This run uses the ASAP7 PDK with modified .lib files. The gates' delay, capacitance and power values were changed, so the results differ from those of the original ASAP7. The other PDK files (.lef, .gds, wire RC) are unchanged.

File: src/rtl/cpu_types_pkg.sv
// Shared CPU types: memory words, RAM handshake states and the
// memory controller FSM encoding.
package cpu_types_pkg;

    typedef logic [31:0] word_t;

    typedef enum logic [1:0] {
        FREE   = 2'd0,
        BUSY   = 2'd1,
        ACCESS = 2'd2,
        ERROR  = 2'd3
    } ramstate_t;

    typedef enum logic [2:0] {
        IDLE  = 3'd0,
        IBUS  = 3'd1,
        DBUS  = 3'd2,
        IDONE = 3'd3,
        DDONE = 3'd4,
        ABORT = 3'd5
    } memctl_state_t;

endpackage

File: src/rtl/memctl_timer.sv
// Access watchdog: counts bus cycles of the current grant and flags
// the last allowed cycle. Saturates instead of wrapping.
module memctl_timer #(
    parameter int TIMEOUT = 256
) (
    input  logic clk,
    input  logic rst_n,
    input  logic i_clear,
    input  logic i_en,
    output logic o_expire
);

    localparam int W = (TIMEOUT > 1) ? $clog2(TIMEOUT) : 1;
    localparam logic [W-1:0] MAX = W'(TIMEOUT - 1);

    logic [W-1:0] r_cnt;

    // Clear on grant, count while on the bus, hold at the limit
    always_ff @(posedge clk or negedge rst_n) begin
        if (!rst_n) begin
            r_cnt <= '0;
        end else if (i_clear) begin
            r_cnt <= '0;
        end else if (i_en && (r_cnt != MAX)) begin
            r_cnt <= r_cnt + 1'b1;
        end
    end

    assign o_expire = i_en && (r_cnt == MAX);

endmodule

File: src/rtl/memory_control.sv
// Arbitrates icache and dcache requests onto one single-ported RAM
// and returns done pulses and load data to the caches.
module memory_control
    import cpu_types_pkg::*;
#(
    parameter int    TIMEOUT  = 256,
    parameter word_t BAD_WORD = 32'hBAD1BAD1
) (
    input  logic      CLK,
    input  logic      nRST,
    input  logic      iREN,
    input  word_t     iaddr,
    output word_t     iload,
    output logic      iwait,
    input  logic      dREN,
    input  logic      dWEN,
    input  word_t     daddr,
    input  word_t     dstore,
    output word_t     dload,
    output logic      dwait,
    output logic      ramREN,
    output logic      ramWEN,
    output word_t     ramaddr,
    output word_t     ramstore,
    input  word_t     ramload,
    input  ramstate_t ramstate,
    output logic      memerr
);

    memctl_state_t r_state;
    memctl_state_t w_next;

    word_t r_addr;
    word_t r_store;
    word_t r_iload;
    word_t r_dload;
    logic  r_wr;
    logic  r_own_d;
    logic  r_last_d;
    logic  r_memerr;

    logic w_dpend;
    logic w_bus;
    logic w_grant;
    logic w_grant_d;
    logic w_abort;
    logic w_expire;

    assign w_dpend   = dREN | dWEN;
    assign w_bus     = (r_state == IBUS) || (r_state == DBUS);
    assign w_grant   = (r_state == IDLE) && (w_next != IDLE);
    assign w_grant_d = (r_state == IDLE) && (w_next == DBUS);
    assign w_abort   = w_bus && (w_next == ABORT);

    memctl_timer #(
        .TIMEOUT (TIMEOUT)
    ) u_timer (
        .clk      (CLK),
        .rst_n    (nRST),
        .i_clear  (w_grant),
        .i_en     (w_bus),
        .o_expire (w_expire)
    );

    // Next state: dcache wins ties unless it had the previous grant
    always_comb begin
        w_next = r_state;
        unique case (r_state)
            IDLE: begin
                if (w_dpend && !(iREN && r_last_d)) begin
                    w_next = DBUS;
                end else if (iREN) begin
                    w_next = IBUS;
                end
            end
            IBUS, DBUS: begin
                if (ramstate == ACCESS) begin
                    w_next = (r_state == IBUS) ? IDONE : DDONE;
                end else if ((ramstate == ERROR) || w_expire) begin
                    w_next = ABORT;
                end
            end
            default: w_next = IDLE;
        endcase
    end

    // State register
    always_ff @(posedge CLK or negedge nRST) begin
        if (!nRST) begin
            r_state <= IDLE;
        end else begin
            r_state <= w_next;
        end
    end

    // Latch the granted operation so requester changes cannot corrupt it
    always_ff @(posedge CLK or negedge nRST) begin
        if (!nRST) begin
            r_addr   <= '0;
            r_store  <= '0;
            r_wr     <= 1'b0;
            r_own_d  <= 1'b0;
            r_last_d <= 1'b0;
        end else if (w_grant) begin
            r_addr   <= w_grant_d ? daddr : iaddr;
            r_store  <= w_grant_d ? dstore : r_store;
            r_wr     <= w_grant_d && dWEN;
            r_own_d  <= w_grant_d;
            r_last_d <= w_grant_d;
        end
    end

    // Load words: captured read data, or the poison word on an aborted read
    always_ff @(posedge CLK or negedge nRST) begin
        if (!nRST) begin
            r_iload <= '0;
            r_dload <= '0;
        end else if (w_abort && !r_wr) begin
            if (r_own_d) begin
                r_dload <= BAD_WORD;
            end else begin
                r_iload <= BAD_WORD;
            end
        end else if (w_bus && (ramstate == ACCESS) && !r_wr) begin
            if (r_own_d) begin
                r_dload <= ramload;
            end else begin
                r_iload <= ramload;
            end
        end
    end

    // Sticky error: aborted access or conflicting read+write request
    always_ff @(posedge CLK or negedge nRST) begin
        if (!nRST) begin
            r_memerr <= 1'b0;
        end else if (w_abort || (w_grant_d && dREN && dWEN)) begin
            r_memerr <= 1'b1;
        end
    end

    assign ramREN   = w_bus && !r_wr;
    assign ramWEN   = w_bus && r_wr;
    assign ramaddr  = r_addr;
    assign ramstore = r_store;
    assign iload    = r_iload;
    assign dload    = r_dload;
    assign memerr   = r_memerr;
    assign iwait    = !((r_state == IDONE) ||
                        ((r_state == ABORT) && !r_own_d));
    assign dwait    = !((r_state == DDONE) ||
                        ((r_state == ABORT) && r_own_d));

endmodule

File: config.mk
export PLATFORM = asap7
export DESIGN_NAME = memory_control
export DESIGN_NICKNAME = d
export VERILOG_FILES = /design/src/rtl/cpu_types_pkg.sv /design/src/rtl/memctl_timer.sv /design/src/rtl/memory_control.sv
export SDC_FILE = /design/constraint.sdc
export NUM_CORES = 1
export LEC_CHECK = 0
export ABC_AREA = 1
export ABC_CLOCK_PERIOD_IN_PS = 340
export BUFFER_PORTS_ARGS = -buffer_cell BUFx2_ASAP7_75t_R
export CORE_ASPECT_RATIO = 1.25
export CORE_UTILIZATION = 25
export CORNER = TC
export CTS_CLUSTER_DIAMETER = 50
export DETAILED_ROUTE_END_ITERATION = 7
export PLACE_DENSITY_LB_ADDON = 0.2
export SLEW_MARGIN = 20
export SYNTH_ARGS = -nofsm -noshare
export SYNTH_HDL_FRONTEND = slang
export SYNTH_SLANG_ARGS = --single-unit
export TC_NLDM_LIB_FILES = /design/modified/asap7sc7p5t_AO_RVT_TT_nldm_211120.lib /design/modified/asap7sc7p5t_INVBUF_RVT_TT_nldm_220122.lib /design/modified/asap7sc7p5t_OA_RVT_TT_nldm_211120.lib /design/modified/asap7sc7p5t_SIMPLE_RVT_TT_nldm_211120.lib /design/modified/asap7sc7p5t_SEQ_RVT_TT_nldm_220123.lib
File: constraint.sdc
# times in ps, capacitances in fF
create_clock -name CLK -period 340 [get_ports CLK]
set_input_delay 17 -clock CLK [delete_from_list [all_inputs] [get_ports CLK]]
set_output_delay 17 -clock CLK [all_outputs]
set_load 0.5 [all_outputs]
File: asap7_excerpts/config.mk
# Excerpt of asap7/config.mk
# The design's config.mk overrides what is set with ?=.
export DONT_USE_CELLS          = *x1p*_ASAP7* *xp*_ASAP7*
export DONT_USE_CELLS          += SDF* ICG*
export PLACE_DENSITY ?= 0.60
export MIN_ROUTING_LAYER       ?= M2
export MIN_CLK_ROUTING_LAYER   ?= M4
export MAX_ROUTING_LAYER       ?= M7
File: asap7_excerpts/tech.lef
# Excerpt of asap7/lef/asap7_tech_1x_201209.lef
LAYER M1
  TYPE ROUTING ;
  DIRECTION VERTICAL ;
  PITCH 0.036 ;
  WIDTH 0.018 ;
END M1
LAYER M2
  TYPE ROUTING ;
  DIRECTION HORIZONTAL ;
  WIDTH 0.018 ;
  PITCH 0.045 0.036 ;
END M2
LAYER M3
  TYPE ROUTING ;
  DIRECTION VERTICAL ;
  PITCH 0.036 ;
  WIDTH 0.018 ;
END M3
LAYER M4
  TYPE ROUTING ;
  DIRECTION HORIZONTAL ;
  PITCH 0.048 ;
  WIDTH 0.024 ;
END M4
LAYER M5
  TYPE ROUTING ;
  DIRECTION VERTICAL ;
  PITCH 0.048 ;
  WIDTH 0.024 ;
END M5
LAYER M6
  TYPE ROUTING ;
  DIRECTION HORIZONTAL ;
  PITCH 0.064 ;
  WIDTH 0.032 ;
END M6
LAYER M7
  TYPE ROUTING ;
  DIRECTION VERTICAL ;
  PITCH 0.064 ;
  WIDTH 0.032 ;
  TYPE ROUTING ;
  DIRECTION VERTICAL ;
END M7
# Excerpt of asap7/lef/asap7sc7p5t_28_R_1x_220121a.lef
SITE asap7sc7p5t
  CLASS CORE ;
  SIZE 0.054 BY 0.270 ;
END asap7sc7p5t
File: asap7_excerpts/setRC.tcl
# Excerpt of asap7/setRC.tcl
# Resistance in kohm and capacitance in fF, per um of wire. Final timing uses extracted values instead.
set_layer_rc -layer M2 -resistance 4.62311E-02 -capacitance 1.84542E-01
set_layer_rc -layer M3 -resistance 3.63251E-02 -capacitance 1.53955E-01
set_layer_rc -layer M4 -resistance 2.03083E-02 -capacitance 1.89434E-01
set_layer_rc -layer M5 -resistance 1.93005E-02 -capacitance 1.71593E-01
set_layer_rc -layer M6 -resistance 1.18619E-02 -capacitance 1.76146E-01
set_layer_rc -layer M7 -resistance 1.25311E-02 -capacitance 1.47030E-01
set_wire_rc -signal -resistance 3.23151E-02 -capacitance 1.73323E-01
set_wire_rc -clock -resistance 5.13971E-02 -capacitance 1.44549E-01
File: asap7_excerpts/modified/cells.lib
/* Modified .lib (not the original ASAP7 values) */
/* Excerpt of the modified library that the flow read. It holds, for a selection of cell families,
   the type with the most total area after synthesis of the first run. It also covers part of the
   worst setup path after synthesis of the first run. Delay tables are given for some arcs of that
   path, cut to the rows and columns near its slews and loads. Further tables are examples, with
   their first few index points only. All files have the units and conditions of the first. Other
   cells, attributes and tables are omitted. */
/* /design/modified/asap7sc7p5t_AO_RVT_TT_nldm_211120.lib (modified) */
library (asap7sc7p5t_AO_RVT_TT_nldm_211120) {
  delay_model : table_lookup;
  capacitive_load_unit (1,ff);
  leakage_power_unit : "1pW";
  time_unit : "1ps";
  voltage_unit : "1V";
  input_threshold_pct_fall : 50;
  input_threshold_pct_rise : 50;
  nom_voltage : 0.7;
  output_threshold_pct_fall : 50;
  output_threshold_pct_rise : 50;
  slew_lower_threshold_pct_fall : 10;
  slew_lower_threshold_pct_rise : 10;
  slew_upper_threshold_pct_fall : 90;
  slew_upper_threshold_pct_rise : 90;
  lu_table_template (delay_template_7x7_x1) {
    variable_1 : input_net_transition;
    variable_2 : total_output_net_capacitance;
  }
  cell (AO21x1_ASAP7_75t_R) {
    area : 0.08748;
    leakage_power () {
      value : 259.653;
    }
    pin (Y) {
      direction : output;
      function : "(A1 * A2) + (B)";
    }
    pin (A1) {
      direction : input;
      capacitance : 0.511543;
      rise_capacitance : 0.511543;
      fall_capacitance : 0.503681;
    }
    pin (A2) {
      direction : input;
      capacitance : 0.524418;
      rise_capacitance : 0.524418;
      fall_capacitance : 0.524041;
    }
    pin (B) {
      direction : input;
      capacitance : 0.525078;
      rise_capacitance : 0.519349;
      fall_capacitance : 0.525078;
    }
  }
  cell (AOI21x1_ASAP7_75t_R) {
    area : 0.11664;
    pin (Y) {
      direction : output;
      function : "(!A1 * !B) + (!A2 * !B)";
      timing () {
        related_pin : "A2";
        timing_sense : negative_unate;
        timing_type : combinational;
        cell_rise (delay_template_7x7_x1) {
          index_1 ("5, 10");
          index_2 ("0.36, 0.72");
          values ( \
            "5.9069, 6.86978", \
            "6.83735, 7.78855" \
          );
        }
      }
    }
    pin (A1) {
      direction : input;
      capacitance : 1.02352;
      rise_capacitance : 1.01092;
      fall_capacitance : 1.02352;
    }
    pin (A2) {
      direction : input;
      capacitance : 0.886226;
      rise_capacitance : 0.886226;
      fall_capacitance : 0.885468;
    }
    pin (B) {
      direction : input;
      capacitance : 1.04362;
      rise_capacitance : 1.04362;
      fall_capacitance : 1.04181;
    }
  }
}
/* /design/modified/asap7sc7p5t_INVBUF_RVT_TT_nldm_220122.lib (modified) */
library (asap7sc7p5t_INVBUF_RVT_TT_nldm_211120) {
  lu_table_template (delay_template_7x7_x1) {
    variable_1 : input_net_transition;
    variable_2 : total_output_net_capacitance;
  }
  cell (BUFx2_ASAP7_75t_R) {
    area : 0.0729;
    leakage_power () {
      value : 231.924;
    }
    pin (Y) {
      direction : output;
      function : "A";
      timing () {
        related_pin : "A";
        timing_sense : positive_unate;
        timing_type : combinational;
        cell_rise (delay_template_7x7_x1) {
          index_1 ("10, 20");
          index_2 ("5.76, 11.52, 23.04");
          values ( \
            "19.0152, 26.7252, 42.0212", \
            "21.1285, 28.8367, 44.1643" \
          );
        }
      }
    }
    pin (A) {
      direction : input;
      capacitance : 0.406052;
      rise_capacitance : 0.406052;
      fall_capacitance : 0.406015;
    }
  }
  cell (INVx1_ASAP7_75t_R) {
    area : 0.04374;
    leakage_power () {
      value : 103.341;
    }
    pin (Y) {
      direction : output;
      function : "!A";
    }
    pin (A) {
      direction : input;
      capacitance : 0.570334;
      rise_capacitance : 0.570334;
      fall_capacitance : 0.570075;
    }
  }
  cell (INVx2_ASAP7_75t_R) {
    area : 0.05832;
    pin (Y) {
      direction : output;
      function : "!A";
      timing () {
        related_pin : "A";
        timing_sense : negative_unate;
        timing_type : combinational;
        cell_rise (delay_template_7x7_x1) {
          index_1 ("40, 80, 160");
          index_2 ("1.44, 2.88, 5.76");
          values ( \
            "12.6386, 17.071, 23.6395", \
            "17.0212, 23.1562, 32.3853", \
            "22.9727, 31.4376, 44.4235" \
          );
        }
      }
    }
    pin (A) {
      direction : input;
      capacitance : 1.09739;
      rise_capacitance : 1.09739;
      fall_capacitance : 1.09628;
    }
  }
}
/* /design/modified/asap7sc7p5t_OA_RVT_TT_nldm_211120.lib (modified) */
library (asap7sc7p5t_OA_RVT_TT_nldm_211120) {
  lu_table_template (delay_template_7x7_x1) {
    variable_1 : input_net_transition;
    variable_2 : total_output_net_capacitance;
  }
  power_lut_template (power_template_7x7_x1) {
    variable_1 : input_transition_time;
    variable_2 : total_output_net_capacitance;
  }
  cell (OAI21x1_ASAP7_75t_R) {
    area : 0.11664;
    leakage_power () {
      value : 232.541;
    }
    pin (Y) {
      direction : output;
      function : "(!A1 * !A2) + (!B)";
      timing () {
        related_pin : "A2";
        timing_sense : negative_unate;
        timing_type : combinational;
        cell_fall (delay_template_7x7_x1) {
          index_1 ("20, 40");
          index_2 ("0.72, 1.44, 2.88, 5.76");
          values ( \
            "7.78337, 9.44867, 12.4967, 18.238", \
            "9.84347, 11.8551, 15.3828, 21.6304" \
          );
        }
      }
      internal_power () {
        related_pin : "B";
        when : "(!A1 * A2)";
        rise_power (power_template_7x7_x1) {
          index_1 ("5, 10, 20");
          index_2 ("0.72, 1.44");
          values ( \
            "0.292414, 0.295554", \
            "0.283896, 0.289584", \
            "0.280195, 0.281857" \
          );
        }
      }
    }
    pin (A1) {
      direction : input;
      capacitance : 1.1124;
      rise_capacitance : 1.1124;
      fall_capacitance : 1.09705;
    }
    pin (A2) {
      direction : input;
      capacitance : 0.952497;
      rise_capacitance : 0.952497;
      fall_capacitance : 0.952422;
    }
    pin (B) {
      direction : input;
      capacitance : 1.25069;
      rise_capacitance : 1.24855;
      fall_capacitance : 1.25069;
    }
  }
}
/* /design/modified/asap7sc7p5t_SIMPLE_RVT_TT_nldm_211120.lib (modified) */
library (asap7sc7p5t_SIMPLE_RVT_TT_nldm_211120) {
  lu_table_template (delay_template_7x7_x1) {
    variable_1 : input_net_transition;
    variable_2 : total_output_net_capacitance;
  }
  power_lut_template (power_template_7x7_x1) {
    variable_1 : input_transition_time;
    variable_2 : total_output_net_capacitance;
  }
  cell (AND2x2_ASAP7_75t_R) {
    area : 0.08748;
    leakage_power () {
      value : 212.696;
    }
    pin (Y) {
      direction : output;
      function : "(A * B)";
    }
    pin (A) {
      direction : input;
      capacitance : 0.483326;
      rise_capacitance : 0.483326;
      fall_capacitance : 0.470103;
    }
    pin (B) {
      direction : input;
      capacitance : 0.526322;
      rise_capacitance : 0.526025;
      fall_capacitance : 0.526322;
    }
  }
  cell (AND3x1_ASAP7_75t_R) {
    area : 0.08748;
    pin (Y) {
      direction : output;
      function : "(A * B * C)";
      timing () {
        related_pin : "A";
        timing_sense : positive_unate;
        timing_type : combinational;
        cell_fall (delay_template_7x7_x1) {
          index_1 ("10, 20");
          index_2 ("0.72, 1.44, 2.88");
          values ( \
            "9.69376, 11.3386, 14.3599", \
            "11.7497, 13.4088, 16.4423" \
          );
        }
      }
    }
    pin (A) {
      direction : input;
      capacitance : 0.589755;
      rise_capacitance : 0.589102;
      fall_capacitance : 0.589755;
    }
    pin (B) {
      direction : input;
      capacitance : 0.553015;
      rise_capacitance : 0.553015;
      fall_capacitance : 0.541101;
    }
    pin (C) {
      direction : input;
      capacitance : 0.55229;
      rise_capacitance : 0.55229;
      fall_capacitance : 0.539277;
    }
  }
  cell (NAND2x1_ASAP7_75t_R) {
    area : 0.08748;
    leakage_power () {
      value : 157.837;
    }
    pin (Y) {
      direction : output;
      function : "(!A) + (!B)";
      internal_power () {
        related_pin : "B";
        rise_power (power_template_7x7_x1) {
          index_1 ("5, 10, 20");
          index_2 ("0.72, 1.44");
          values ( \
            "0.209407, 0.217737", \
            "0.201168, 0.207695", \
            "0.193019, 0.197985" \
          );
        }
      }
    }
    pin (A) {
      direction : input;
      capacitance : 0.81195;
      rise_capacitance : 0.81195;
      fall_capacitance : 0.782256;
    }
    pin (B) {
      direction : input;
      capacitance : 0.812071;
      rise_capacitance : 0.810851;
      fall_capacitance : 0.812071;
    }
  }
  cell (NAND2x2_ASAP7_75t_R) {
    area : 0.1458;
    pin (Y) {
      direction : output;
      function : "(!A) + (!B)";
      timing () {
        related_pin : "B";
        timing_sense : negative_unate;
        timing_type : combinational;
        cell_rise (delay_template_7x7_x1) {
          index_1 ("10, 20");
          index_2 ("1.44, 2.88");
          values ( \
            "6.27995, 8.14088", \
            "8.20499, 10.3208" \
          );
        }
      }
    }
    pin (A) {
      direction : input;
      capacitance : 1.57608;
      rise_capacitance : 1.57608;
      fall_capacitance : 1.51498;
    }
    pin (B) {
      direction : input;
      capacitance : 1.67241;
      rise_capacitance : 1.67127;
      fall_capacitance : 1.67241;
    }
  }
  cell (NOR2x1_ASAP7_75t_R) {
    area : 0.08748;
    leakage_power () {
      value : 120.632;
    }
    pin (Y) {
      direction : output;
      function : "(!A * !B)";
      timing () {
        related_pin : "B";
        timing_sense : negative_unate;
        timing_type : combinational;
        cell_fall (delay_template_7x7_x1) {
          index_1 ("20, 40");
          index_2 ("0.72, 1.44, 2.88");
          values ( \
            "7.82701, 9.93885, 13.3109", \
            "10.2365, 13.1148, 17.5569" \
          );
        }
      }
    }
    pin (A) {
      direction : input;
      capacitance : 0.831129;
      rise_capacitance : 0.799907;
      fall_capacitance : 0.831129;
    }
    pin (B) {
      direction : input;
      capacitance : 0.844259;
      rise_capacitance : 0.844259;
      fall_capacitance : 0.842209;
    }
  }
  cell (OR2x2_ASAP7_75t_R) {
    area : 0.08748;
    leakage_power () {
      value : 211.762;
    }
    pin (Y) {
      direction : output;
      function : "(A) + (B)";
      timing () {
        related_pin : "A";
        timing_sense : positive_unate;
        timing_type : combinational;
        cell_rise (delay_template_7x7_x1) {
          index_1 ("5, 10, 20");
          index_2 ("1.44, 2.88, 5.76");
          values ( \
            "19.2508, 22.761, 29.0404", \
            "21.0864, 24.6132, 30.8955", \
            "24.59, 28.0713, 34.351" \
          );
        }
      }
    }
    pin (A) {
      direction : input;
      capacitance : 0.496583;
      rise_capacitance : 0.485549;
      fall_capacitance : 0.496583;
    }
    pin (B) {
      direction : input;
      capacitance : 0.510349;
      rise_capacitance : 0.510349;
      fall_capacitance : 0.509168;
    }
  }
  cell (TIEHIx1_ASAP7_75t_R) {
    area : 0.04374;
    leakage_power () {
      value : 1.26264;
    }
    pin (H) {
      direction : output;
      function : "1";
    }
  }
}
/* /design/modified/asap7sc7p5t_SEQ_RVT_TT_nldm_220123.lib (modified) */
library (asap7sc7p5t_SEQ_RVT_TT_nldm_220123) {
  lu_table_template (delay_template_7x7) {
    variable_1 : input_net_transition;
    variable_2 : total_output_net_capacitance;
  }
  power_lut_template (passive_power_template_7x1) {
    variable_1 : input_transition_time;
  }
  cell (DFFASRHQNx1_ASAP7_75t_R) {
    area : 0.37908;
    leakage_power () {
      value : 328.953;
    }
    pin (QN) {
      direction : output;
      function : "IQN";
      timing () {
        related_pin : "CLK";
        timing_sense : non_unate;
        timing_type : rising_edge;
        cell_fall (delay_template_7x7) {
          index_1 ("5, 10, 20");
          index_2 ("2.88, 5.76");
          values ( \
            "77.2985, 92.7421", \
            "79.2872, 94.7307", \
            "83.1521, 98.5984" \
          );
        }
      }
    }
    pin (CLK) {
      direction : input;
      capacitance : 0.45827;
      rise_capacitance : 0.45827;
      fall_capacitance : 0.456485;
      internal_power () {
        when : "(!D * !RESETN * !SETN * !QN)";
        rise_power (passive_power_template_7x1) {
          index_1 ("5, 10");
          values ( \
            "0.312406, 0.309006" \
          );
        }
      }
    }
    pin (D) {
      direction : input;
      capacitance : 0.556062;
      rise_capacitance : 0.556062;
      fall_capacitance : 0.553167;
    }
    pin (RESETN) {
      direction : input;
      capacitance : 0.732392;
      rise_capacitance : 0.732392;
      fall_capacitance : 0.729951;
    }
    pin (SETN) {
      direction : input;
      capacitance : 1.06866;
      rise_capacitance : 1.06647;
      fall_capacitance : 1.06866;
    }
    ff (IQN,IQNN) {
      clear : "!SETN";
      clocked_on : "CLK";
      next_state : "!D";
      preset : "!RESETN";
    }
  }
}
Results with the modified .lib:
After elaboration in Yosys (flattened, before gate mapping):

Index checks and enable logic that the tools add are counted.

* register bits after elaboration: 142
* input port bits: 135

* add/subtract/negate cells: 1
* equal/unequal tests: 15
* multiplexer cells: 17
* bitwise operators: 1
* reduce and logical (&&, ||, !) cells: 35

Operator list (count)
* 2-to-1 mux 32 bit: 9
* logical AND 1 bit: 17
* 2-to-1 mux 8 bit: 2
* 2-to-1 mux 3 bit: 5
* equality test 3 x 2 -> 1 bit, second input constant: 3
* equality test 3 bit, second input constant: 3
* adder 8 x 1 -> 8 bit, second input constant: 1
* equality test 8 bit, second input constant: 1
* inequality test 2 bit, second input constant: 4
* inequality test 8 bit, second input constant: 1
* one-hot mux 3 bit (2 select lines): 1
* AND reduction 3 bit: 2
* zero test 1 bit: 5
* logical OR 1 bit: 5
* equality test 2 bit, second input constant: 2
* nonzero test 2 bit: 2
* equality test 3 x 1 -> 1 bit, second input constant: 1
* zero test 3 bit: 1
* nonzero test 3 bit: 1
* AND reduction 2 bit: 1
* OR reduction 2 bit: 1
* bitwise OR 1 bit: 1

Depth between registers and ports, before layout:

Gate-level depths: netlist of the first run.

* depth after elaboration: 12
* mapped depth: 12
* mapped depth without buffers: 10

By module:

A second synthesis of the first run with hierarchy kept.

* cell total of the unflattened synthesis: 907
* area total of the unflattened synthesis: 119.250 µm²

Modules (own cells, without submodules)
* memory_control: instances 1, cells an instance 841, area an instance 110.196 µm², seq. area each 50.797 µm²
* memctl_timer: instances 1, cells an instance 66, area an instance 9.054 µm², seq. area each 3.033 µm²

Least setup slack after synthesis of the first run:

Ideal clock, no wire load.

* kind: reg2reg
* start point: register r_state[1]
* end point: register r_iload[15] (netlist: iload[15])
* setup time: 21.1 ps
* arrival time: 218.3 ps
* slack: 100.6 ps
* cell stages (with the launch flop): 13
* path buffers: 2
* cells stage by stage: DFFASRHQNx1 -> INVx2 -> NOR2x1 -> AND3x1 -> INVx1 -> NAND2x1 -> NAND2x1 -> AOI21x1 -> AOI21x1 -> BUFx3 -> BUFx2 -> OAI21x1 -> NAND2x2

* cells in the longest elaborated chain, start to end: 12
* elaborated cells on any way between the ends: 23
* those cells by class: eq/ne (5); mux (7); reduce/logical (11)

RTL lines
* start, declared: line memory_control.sv:30 `memctl_state_t r_state;`
* start signal, assigned: line memory_control.sv:92 `r_state <= w_next;`
* equality test 3 x 1 -> 1 bit / equality test 3 x 2 -> 1 bit (equally long branches): line memory_control.sv:50, memory_control.sv:68, memory_control.sv:78
* logical OR 1 bit: line memory_control.sv:50 `assign w_bus = (r_state == IBUS) || (r_state == DBUS);`
* logical AND 1 bit: line memctl_timer.sv:29 `assign o_expire = i_en && (r_cnt == MAX);`
* logical OR 1 bit: line memory_control.sv:79 `end else if ((ramstate == ERROR) || w_expire) begin`
* 2-to-1 mux 3 bit: line memory_control.sv:79
* 2-to-1 mux 3 bit: line memory_control.sv:77 `if (ramstate == ACCESS) begin`
* one-hot mux 3 bit (2 select lines): line memory_control.sv:68 `unique case (r_state)`
* equality test 3 bit: line memory_control.sv:53 `assign w_abort = w_bus && (w_next == ABORT);`
* logical AND 1 bit: line memory_control.sv:53
* logical AND 1 bit: line memory_control.sv:118 `end else if (w_abort && !r_wr) begin`
* inequality test 2 bit (no line) / nonzero test 2 bit (equally long branches)
* AND reduction 3 bit (no line)
* end signal, assigned: line memory_control.sv:128 `r_iload <= ramload;`
* end, declared: line memory_control.sv:35 `word_t r_iload;`

Parallel ways exist; a longest one is shown, timed or not.
A chain may end at the register's enable or synchronous reset.

Final worst setup path of the first run:

* start point: register r_state[1]
* end point: register r_addr[14] (netlist: ramaddr[14])

* cells in the longest elaborated chain, start to end: 10
* elaborated cells on any way between the ends: 18
* those cells by class: eq/ne (3); mux (7); reduce/logical (8)

RTL lines
* equality test 3 x 1 -> 1 bit / equality test 3 x 2 -> 1 bit (equally long branches): line memory_control.sv:50, memory_control.sv:68, memory_control.sv:78
* logical OR 1 bit: line memory_control.sv:50
* logical AND 1 bit: line memctl_timer.sv:29
* logical OR 1 bit: line memory_control.sv:79
* 2-to-1 mux 3 bit: line memory_control.sv:79
* 2-to-1 mux 3 bit: line memory_control.sv:77
* one-hot mux 3 bit (2 select lines) *: line memory_control.sv:68
* via w_next[2]: line memory_control.sv:31 `memctl_state_t w_next;`
* equality test 3 x 2 -> 1 bit: line memory_control.sv:52 `assign w_grant_d = (r_state == IDLE) && (w_next == DBUS);`
* logical AND 1 bit: line memory_control.sv:52
* 2-to-1 mux 32 bit: line memory_control.sv:105 `r_addr <= w_grant_d ? daddr : iaddr;`
* end signal, assigned: line memory_control.sv:105
* end, declared: line memory_control.sv:33 `word_t r_addr;`

Mark *: on every way through the listed nets, which the timed path passes. The rest lies on a longest branch.

The excerpt's cells in the synthesized netlist of the first run:

Instances and area
* DFFASRHQNx1: count 142, area 53.829 µm²
* NAND2x1: count 155, area 13.559 µm²
* OAI21x1: count 99, area 11.547 µm²
* INVx1: count 166, area 7.261 µm²
* AO21x1: count 70, area 6.124 µm²
* AND2x2: count 50, area 4.374 µm²
* NOR2x1: count 45, area 3.937 µm²
* BUFx2: count 34, area 2.479 µm²
* NAND2x2: count 13, area 1.895 µm²
* AOI21x1: count 7, area 0.816 µm²
* AND3x1: count 9, area 0.787 µm²
* OR2x2: count 1, area 0.087 µm²
* INVx2: count 1, area 0.058 µm²
* TIEHIx1: count 1, area 0.044 µm²
* types not in the excerpt (10): count 55, area 7.829 µm²
* total: count 848, area 114.628 µm²

Worst setup path after synthesis of the first run, arc by arc:

Ideal clock, no wire load.

* kind: reg2reg
* clock arrival at the launching flip-flop: 0.0 ps

Arcs
* DFFASRHQNx1: timing arc CLK->QN, edges rise->fall, slew at the input 0.0 ps, fanout 5, output load 3.81 fF, cell delay 80.3 ps, output arrival 80.3 ps
* INVx2: timing arc A->Y, edges fall->rise, slew at the input 50.6 ps, fanout 3, output load 2.77 fF, cell delay 18.3 ps, output arrival 98.6 ps
* NOR2x1: timing arc B->Y, edges rise->fall, slew at the input 21.0 ps, fanout 2, output load 1.40 fF, cell delay 10.0 ps, output arrival 108.6 ps
* AND3x1: timing arc A->Y, edges fall->fall, slew at the input 15.0 ps, fanout 3, output load 2.44 fF, cell delay 14.5 ps, output arrival 123.1 ps
* INVx1: timing arc A->Y, edges fall->rise, slew at the input 12.3 ps, fanout 2, output load 1.62 fF, cell delay 11.2 ps, output arrival 134.3 ps
* NAND2x1: timing arc A->Y, edges rise->fall, slew at the input 14.9 ps, fanout 1, output load 0.81 fF, cell delay 6.1 ps, output arrival 140.4 ps
* NAND2x1: timing arc B->Y, edges fall->rise, slew at the input 5.8 ps, fanout 1, output load 0.89 fF, cell delay 5.7 ps, output arrival 146.1 ps
* AOI21x1: timing arc A2->Y, edges rise->fall, slew at the input 11.0 ps, fanout 1, output load 0.89 fF, cell delay 6.5 ps, output arrival 152.6 ps
* AOI21x1: timing arc A2->Y, edges fall->rise, slew at the input 9.4 ps, fanout 1, output load 0.48 fF, cell delay 7.0 ps, output arrival 159.7 ps
* BUFx3: timing arc A->Y, edges rise->rise, slew at the input 11.3 ps, fanout 10, output load 6.25 fF, cell delay 16.6 ps, output arrival 176.3 ps
* BUFx2: timing arc A->Y, edges rise->rise, slew at the input 15.0 ps, fanout 10, output load 9.52 fF, cell delay 25.1 ps, output arrival 201.4 ps
* OAI21x1: timing arc A2->Y, edges rise->fall, slew at the input 30.3 ps, fanout 1, output load 1.67 fF, cell delay 11.2 ps, output arrival 212.6 ps
* NAND2x2: timing arc B->Y, edges fall->rise, slew at the input 13.2 ps, fanout 1, output load 0.56 fF, cell delay 5.7 ps, output arrival 218.3 ps

* arrival time: 218.3 ps
* data required time: 318.9 ps
* slack: 100.6 ps

Results with the modified .lib:
==> run metrics, run 1 <==
fillcell total=approximately 2400; global-route wire length before repair=4790 um; utilization after layout=36.5%; Post CTS Setup Buffer Count=0; post-synth cell types=24; Hold Violations, Final=0; WL/cell=1.90 um; fin crit period=285 ps; post_cts resized=0; CTS Buf Count=17; P_sw=0.00119 W; htree depth=4; min-delay worst type=primary input to flop; register share of total power=29.5%; sw frac=33.4%; IO Port Bufs=267; max-cap violations=0; CTS tree=done; Setup Crit Path Kind=flop to flop; initial drt markers=around 110; syn_area_per_cell=around 0.14 sq um; yosys warns=1; Critical Path Source Type=flop; Least-Margin Pin Slew=209 ps; Area growth syn-to-layout=44.8%; drt pass-1 iters=3; clock buffer depth=2; Setup TNS=0 ps; pins over their slew limit=0; all-layer global routing usage=7.00%; n_diodes=0; M4 wire length=215 um; clock-pin slew on the worst setup and hold paths=8 ps; core box area=around 450 sq um; RD Place Congestion=0.550; I/O Pins=268; ratio of cells with drive above 1 in the final layout=40.4%; Power Total=between 0.003 and 0.004 W; drt total wl=3110 um; sequential fraction of the synthesis area=47.0%; most common cell after layout, fill and taps aside=BUFx2; DP Area=143 sq um; pre-CTS setup slack=63.9 ps; remaining antenna violation count after routing=0; final setup margin=55.2 ps; wl on M2=1290 um; most frequent cells in the layout=471 x BUFx2, 165 x INVx1, 155 x NAND2x1; Logic pwr share=47.6%; Pleak=184 nW; vias per cell=5.65; Mapped Area=115 sq um; WP data required=between 300 and 400 ps; largest net degree at the start of global routing=57; Cell Int Power=0.00238 W; via count=9262; share of the clock period used by the worst path=83.8%; Worst Clk Skew=4.28 ps; vias in the first global route=8924; Final setup viols=0; Slew headroom=34.8%; clock sinks=roughly 140; status=complete, no violations; routed length on M3=1440 um; Die Height=roughly 26 um; Initial Utilization=25.2%; maximum vdd drop=0.00563 V; Post-DP HPWL=~2200 um; worst skew pair latency=47 ps; CP arrival=between 300 and 400 ps; Gate Count Post-Synth=approximately 850; clock power share=a little under a quarter; f_max=3510 MHz; Die W=~21 um; # rows=88; global route overflow=0; RSZ-0062 raised after global routing=no; crit path capture type=flop; Crit Path Max Fanout=33; drc violations=0; fin nets=1585; root buffer cell=BUFx8; Power Dens Cells=21500 nW/um^2; Die Area=549 sq um; Synth Register Bits=142; post-route cell area=166 sq um
-- final cells by class --
class | count | area [sq um] | share of cell area (%)
sequential | 142 | 53.8 | 32.4
multi-input combinational | 491 | 49.7 | 29.9
timing repair buffer | 488 | 36.2 | 21.8
inverter | 168 | 7.41 | 4.46
clock buffer | 27 | 7.23 | 4.36
tie | 142 | 6.21 | 3.74
tap | 176 | 5.13 | 3.09
clock inverter | 4 | 0.321 | 0.193
-- Yosys cell counts (all sizes together) --
master	count	area, sq um
AND2	51	4.52
AND3	9	0.787
AO21	70	6.12
AO221	1	0.146
AOI21	7	0.816
BUF	46	3.67
DFFASRHQN	142	53.8
INV	168	7.39
NAND2	168	15.5
NAND3	35	5.61
NOR2	46	4.08
NOR3	1	0.160
OA21	2	0.204
OAI21	99	11.5
OAI22	1	0.146
OR2	1	0.0875
TIEHI	1	0.0437
-- power groups by stage --
| stage | Clock, W | Sequential (W) | Combinational, W |
|---|---|---|---|
| detailed placement | 0 | 0.00106 | 0.00157 |
| global placement | 0 | 0.00106 | 0.00157 |
| finish | 0.000815 | 0.00105 | 0.00170 |
| global route | 0.000845 | 0.00107 | 0.00181 |
| CTS | 0.000831 | 0.00105 | 0.00173 |
| floorplan | 0 | 0.00104 | 0.00116 |
-- stage by stage --
step / std cells / hold WS [ps]
detailed placement: 1402 / 15.6
finish: 1638 / 2.92
global placement: 1402 / 16.0
floorplan: 989 / -7.34
CTS: 1638 / 0.0673
global route: 1638 / 0.910
-- registers in the layout, indices dropped and copies added (netlist names) --
signal / cells
dload: 32
u_timer.r_cnt: 8
r_wr: 1
ramaddr: 32
r_last_d: 1
ramstore: 32
iload: 32
memerr: 1
r_state: 3
-- path summary, 6_finish.rpt --
path                                    startpoint                       to  slack [ps]  cells past startpoint
min in group asynchronous                     nRST     iload[0]$_DFFE_PN0P_           8                      5
min reg2reg                ramaddr[18]$_DFFE_PN0P_  ramaddr[18]$_DFFE_PN0P_          59                      1
min                                       daddr[5]   ramaddr[5]$_DFFE_PN0P_           3                      5
max in group asynchronous                     nRST    dload[17]$_DFFE_PN0P_         249                      5
max reg2reg                   r_state[1]$_DFF_PN0_  ramaddr[14]$_DFFE_PN0P_          55                     10
max                           r_state[1]$_DFF_PN0_  ramaddr[14]$_DFFE_PN0P_          55                     10
-- timing repair --
| action | in CTS | in global routing |
|---|---|---|
| hold endpoints to repair | 184 | 0 |
| endpoints found under the setup margin | 0 | 0 |
| hold buffers | 205 | 0 |
-- critical path: stages (launching register included) --
cell         delay (ps)
DFFASRHQNx1          83
INVx2                17
NOR2x1               11
AND3x1               21
NOR2x1               11
NAND2x2              10
INVx3                 8
NOR2x1               11
NAND2x2              20
AND2x4               31
OAI21x1              15
-- routing by layer --
layer | GRT usage [%] | part of all wire, %
M7 | 0.102 | 0.16
M6 | 0 | 0
M5 | 2.94 | 5.2
M4 | 2.30 | 6.9
M3 | 13.5 | 46
M2 | 15.6 | 41
-- kinds of logic (layout without fill, tap and decap cells) --
| logic type | after synthesis | in the layout | synth area share [%] |
|---|---|---|---|
| flops | 142 | 142 | 47.0 |
| compound gates | 180 | 180 | 16.6 |
| other cells | 1 | 142 | 0.0382 |
| buf+inv | 214 | 687 | 9.65 |
| simple gates | 311 | 311 | 26.8 |
(Power assumes the default switching activity.)
==> run 2: changes to the inputs <==
- ABC_AREA: 1 -> 0
- ABC_CLOCK_PERIOD_IN_PS: 340 -> 253
- clock period: 340 -> 253 ps (I/O delays scaled with it)
Results with the modified .lib:
==> run 2 against run 1 <==
Against the previous run: the run now ends with setup timing unresolved; register-to-register slack worse by 68 ps; count of clock-buffer cells in the layout fell by 5; critical path depth fell by 4; via count fell by 1.2%; non-clock buffer count increased by 124; sequential cell count did not move.
==> run metrics, run 2 <==
drt pass-1 iters=3; crit path capture type=flop; RD Place Congestion=0.540; Post-DP HPWL=2040 um; Power Total=0.00494 W; share of the clock period used by the worst path=105%; CTS tree=done; remaining antenna violation count after routing=0; WP buf/inv=1; via count=9149; Finished Layout Cells=about 1600; dpl cells=1321; register area=between 50 and 60 sq um; Setup Crit Path Kind=flop to flop; Post-synth top flop=DFFASRHQNx1; Worst Clk Skew=4.69 ps; CP arrival=approximately 290 ps; global-route wire length before repair=4470 um; CTS Buf Count=17; Die Area=498 sq um; yosys warns=1; all-layer global routing usage=7.04%; clock sinks=142; RSZ-0062 raised after global routing=yes; worst skew pair latency=46 ps; slowest stage delay, CP=around 65 ps; pins over their slew limit=0; I/O Pins=between 200 and 300; Slew headroom=58.3%; n_diodes=0; htree depth=4; Die Height=24.7 um; Critical Path Source Type=flop; most frequent cell after synthesis=INVx1; clock-pin slew on the worst setup and hold paths=7 ps; maximum vdd drop=just under 0.009 V; sequential fraction of the synthesis area=52.2%; largest net degree at the start of global routing=42; Pleak=206 nW; status=finished with violations; max-cap violations=0; DP Area=between 100 and 150 sq um; post-route cell area=165 sq um; WP data required=around 280 ps; commonest cells in the netlist=194 x INVx1, 142 x DFFASRHQNx1, 73 x OA211x2; initial drt markers=159; fillcell total=2192; vias per cell=5.55; CP max-delay cell=DFFASRHQNx1; Area growth syn-to-layout=59.9%; Multi-input gate area=around 37 sq um; # rows=83; Crit Path Max Fanout=25; failing checks=setup timing; root buffer cell=BUFx8; fin nets=1605; vias in the first global route=~9000; ratio of cells with drive above 1 in the final layout=around 53%; wl on M2=1090 um; Final setup viols=64; core box area=405 sq um; WL/cell=1.73 um; drt total wl=~2800 um; IO Port Bufs=267; Initial Utilization=25.4%; most common cell after layout, fill and taps aside=BUFx2; Die W=20.2 um; Gate Count Post-Synth=roughly 740; Setup TNS=-542 ps; global route overflow=0; post-synth cell types=26; most frequent cells in the layout=561 x BUFx2, 193 x INVx1, 142 x DFFASRHQNx1, 142 x TIEHIx1, 73 x OA211x2; synth top area cells=DFFASRHQNx1 52%, OA211x2 8.3%, INVx1 8.2%, AOI21x1 7.8%, AO21x1 5.4%; min-delay worst type=primary input to asynchronous set/reset pin; M4 wire length=between 150 and 200 um; clock buffer depth=2; post-synth top area cell=DFFASRHQNx1; Mapped Area=103 sq um; r2r setup slk=-13 ps; syn_area_per_cell=approximately 0.14 sq um; fin crit period=about 270 ps; Hold Violations, Final=0; Synth Register Bits=142; f_max=between 3000 and 4000 MHz; final setup margin=-12.9 ps; Least-Margin Pin Slew=roughly 130 ps; worst path cell trace=OR5x1 > OA21x2 > OR4x2 > BUFx6f > OA211x2 > AOI21x1; Power Dens Cells=30000 nW/um^2; Synth top area share=52.2%; crit-path leading delay family=simple AND/OR/NAND/NOR gates; routed length on M3=1420 um; drc violations=0; Synth async-reset ratio=100%; utilization after layout=40.7%
==> run 2: logic make-up (layout without fill, tap and decap cells) <==
group | Yosys count | in the layout | synth area share (%)
compound gates | 231 | 231 | 24.2
xor+xnor | 5 | 5 | 0.778
buf+inv | 240 | 838 | 11.9
flops | 142 | 142 | 52.2
other cells | 1 | 142 | 0.0424
simple gates | 125 | 125 | 10.9
==> run 2: routing by layer <==
layer | up-vias | global-route usage, % | share of wire [%]
M1 | 3650 | - | -
M2 | 4934 | 14.8 | 38
M3 | 426 | 14.7 | 50
M4 | 139 | 2.25 | 6.8
M5 | 0 | 2.72 | 5.1
M6 | 0 | 0 | 0
M7 | - | 0 | 0
==> run 2: cell type report <==
type	count	area share, %
Tap cell	166	2.94
Clock inverter	10	0.699
Timing Repair Buffer	612	28.4
Multi-Input combinational cell	361	22.4
Clock buffer	22	3.98
Sequential cell	142	32.7
Inverter	194	5.16
Tie cell	142	3.77
==> run 2: worst min-delay path, delay by kind of cell <==
kind / cells / cell delay (ps)
buf+inv: 5 / 60
==> run 2: path summary, 6_finish.rpt <==
check,startpoint,endpoint,cells after the start
setup / recovery,u_timer.r_cnt[4]$_DFFE_PN0P_,dload[7]$_DFFE_PN0P_,6
hold / removal,nRST,ramaddr[31]$_DFFE_PN0P_,5
setup reg to reg,u_timer.r_cnt[4]$_DFFE_PN0P_,dload[7]$_DFFE_PN0P_,6
hold reg to reg,ramaddr[7]$_DFFE_PN0P_,ramaddr[7]$_DFFE_PN0P_,1
max in group asynchronous,nRST,ramstore[4]$_DFFE_PN0P_,5
min in group CLK,ramload[6],iload[6]$_DFFE_PN0P_,5
==> run 2: where the power goes <==
part           leakage, nW  internal [W]  switching (W)
logic                  157       0.00150       0.000902
clock network         19.9      0.000764       0.000298
registers             28.8       0.00129       0.000181
==> run 2: timing repair <==
| item | CTS | global route |
|---|---|---|
| pin swaps | 1 | 1 |
| hold endpoints to repair | 173 | 19 |
| setup buffers | 0 | 1 |
| gates resized for setup | 0 | 9 |
| hold buffers | 272 | 23 |
| setup endpoints to repair | 64 | 88 |
==> run 2: per-stage QoR <==
| stage | setup slack [ps] | hold WS, ps |
|---|---|---|
| 2_1_floorplan | -35.7 | -11.7 |
| 3_3_place_gp | -6.60 | 14.7 |
| 3_5_place_dp | -7.71 | 15.3 |
| 4_1_cts | -9.92 | -11.7 |
| 5_1_grt | -18.1 | -0.0806 |
| 6_report | -12.9 | 1.29 |
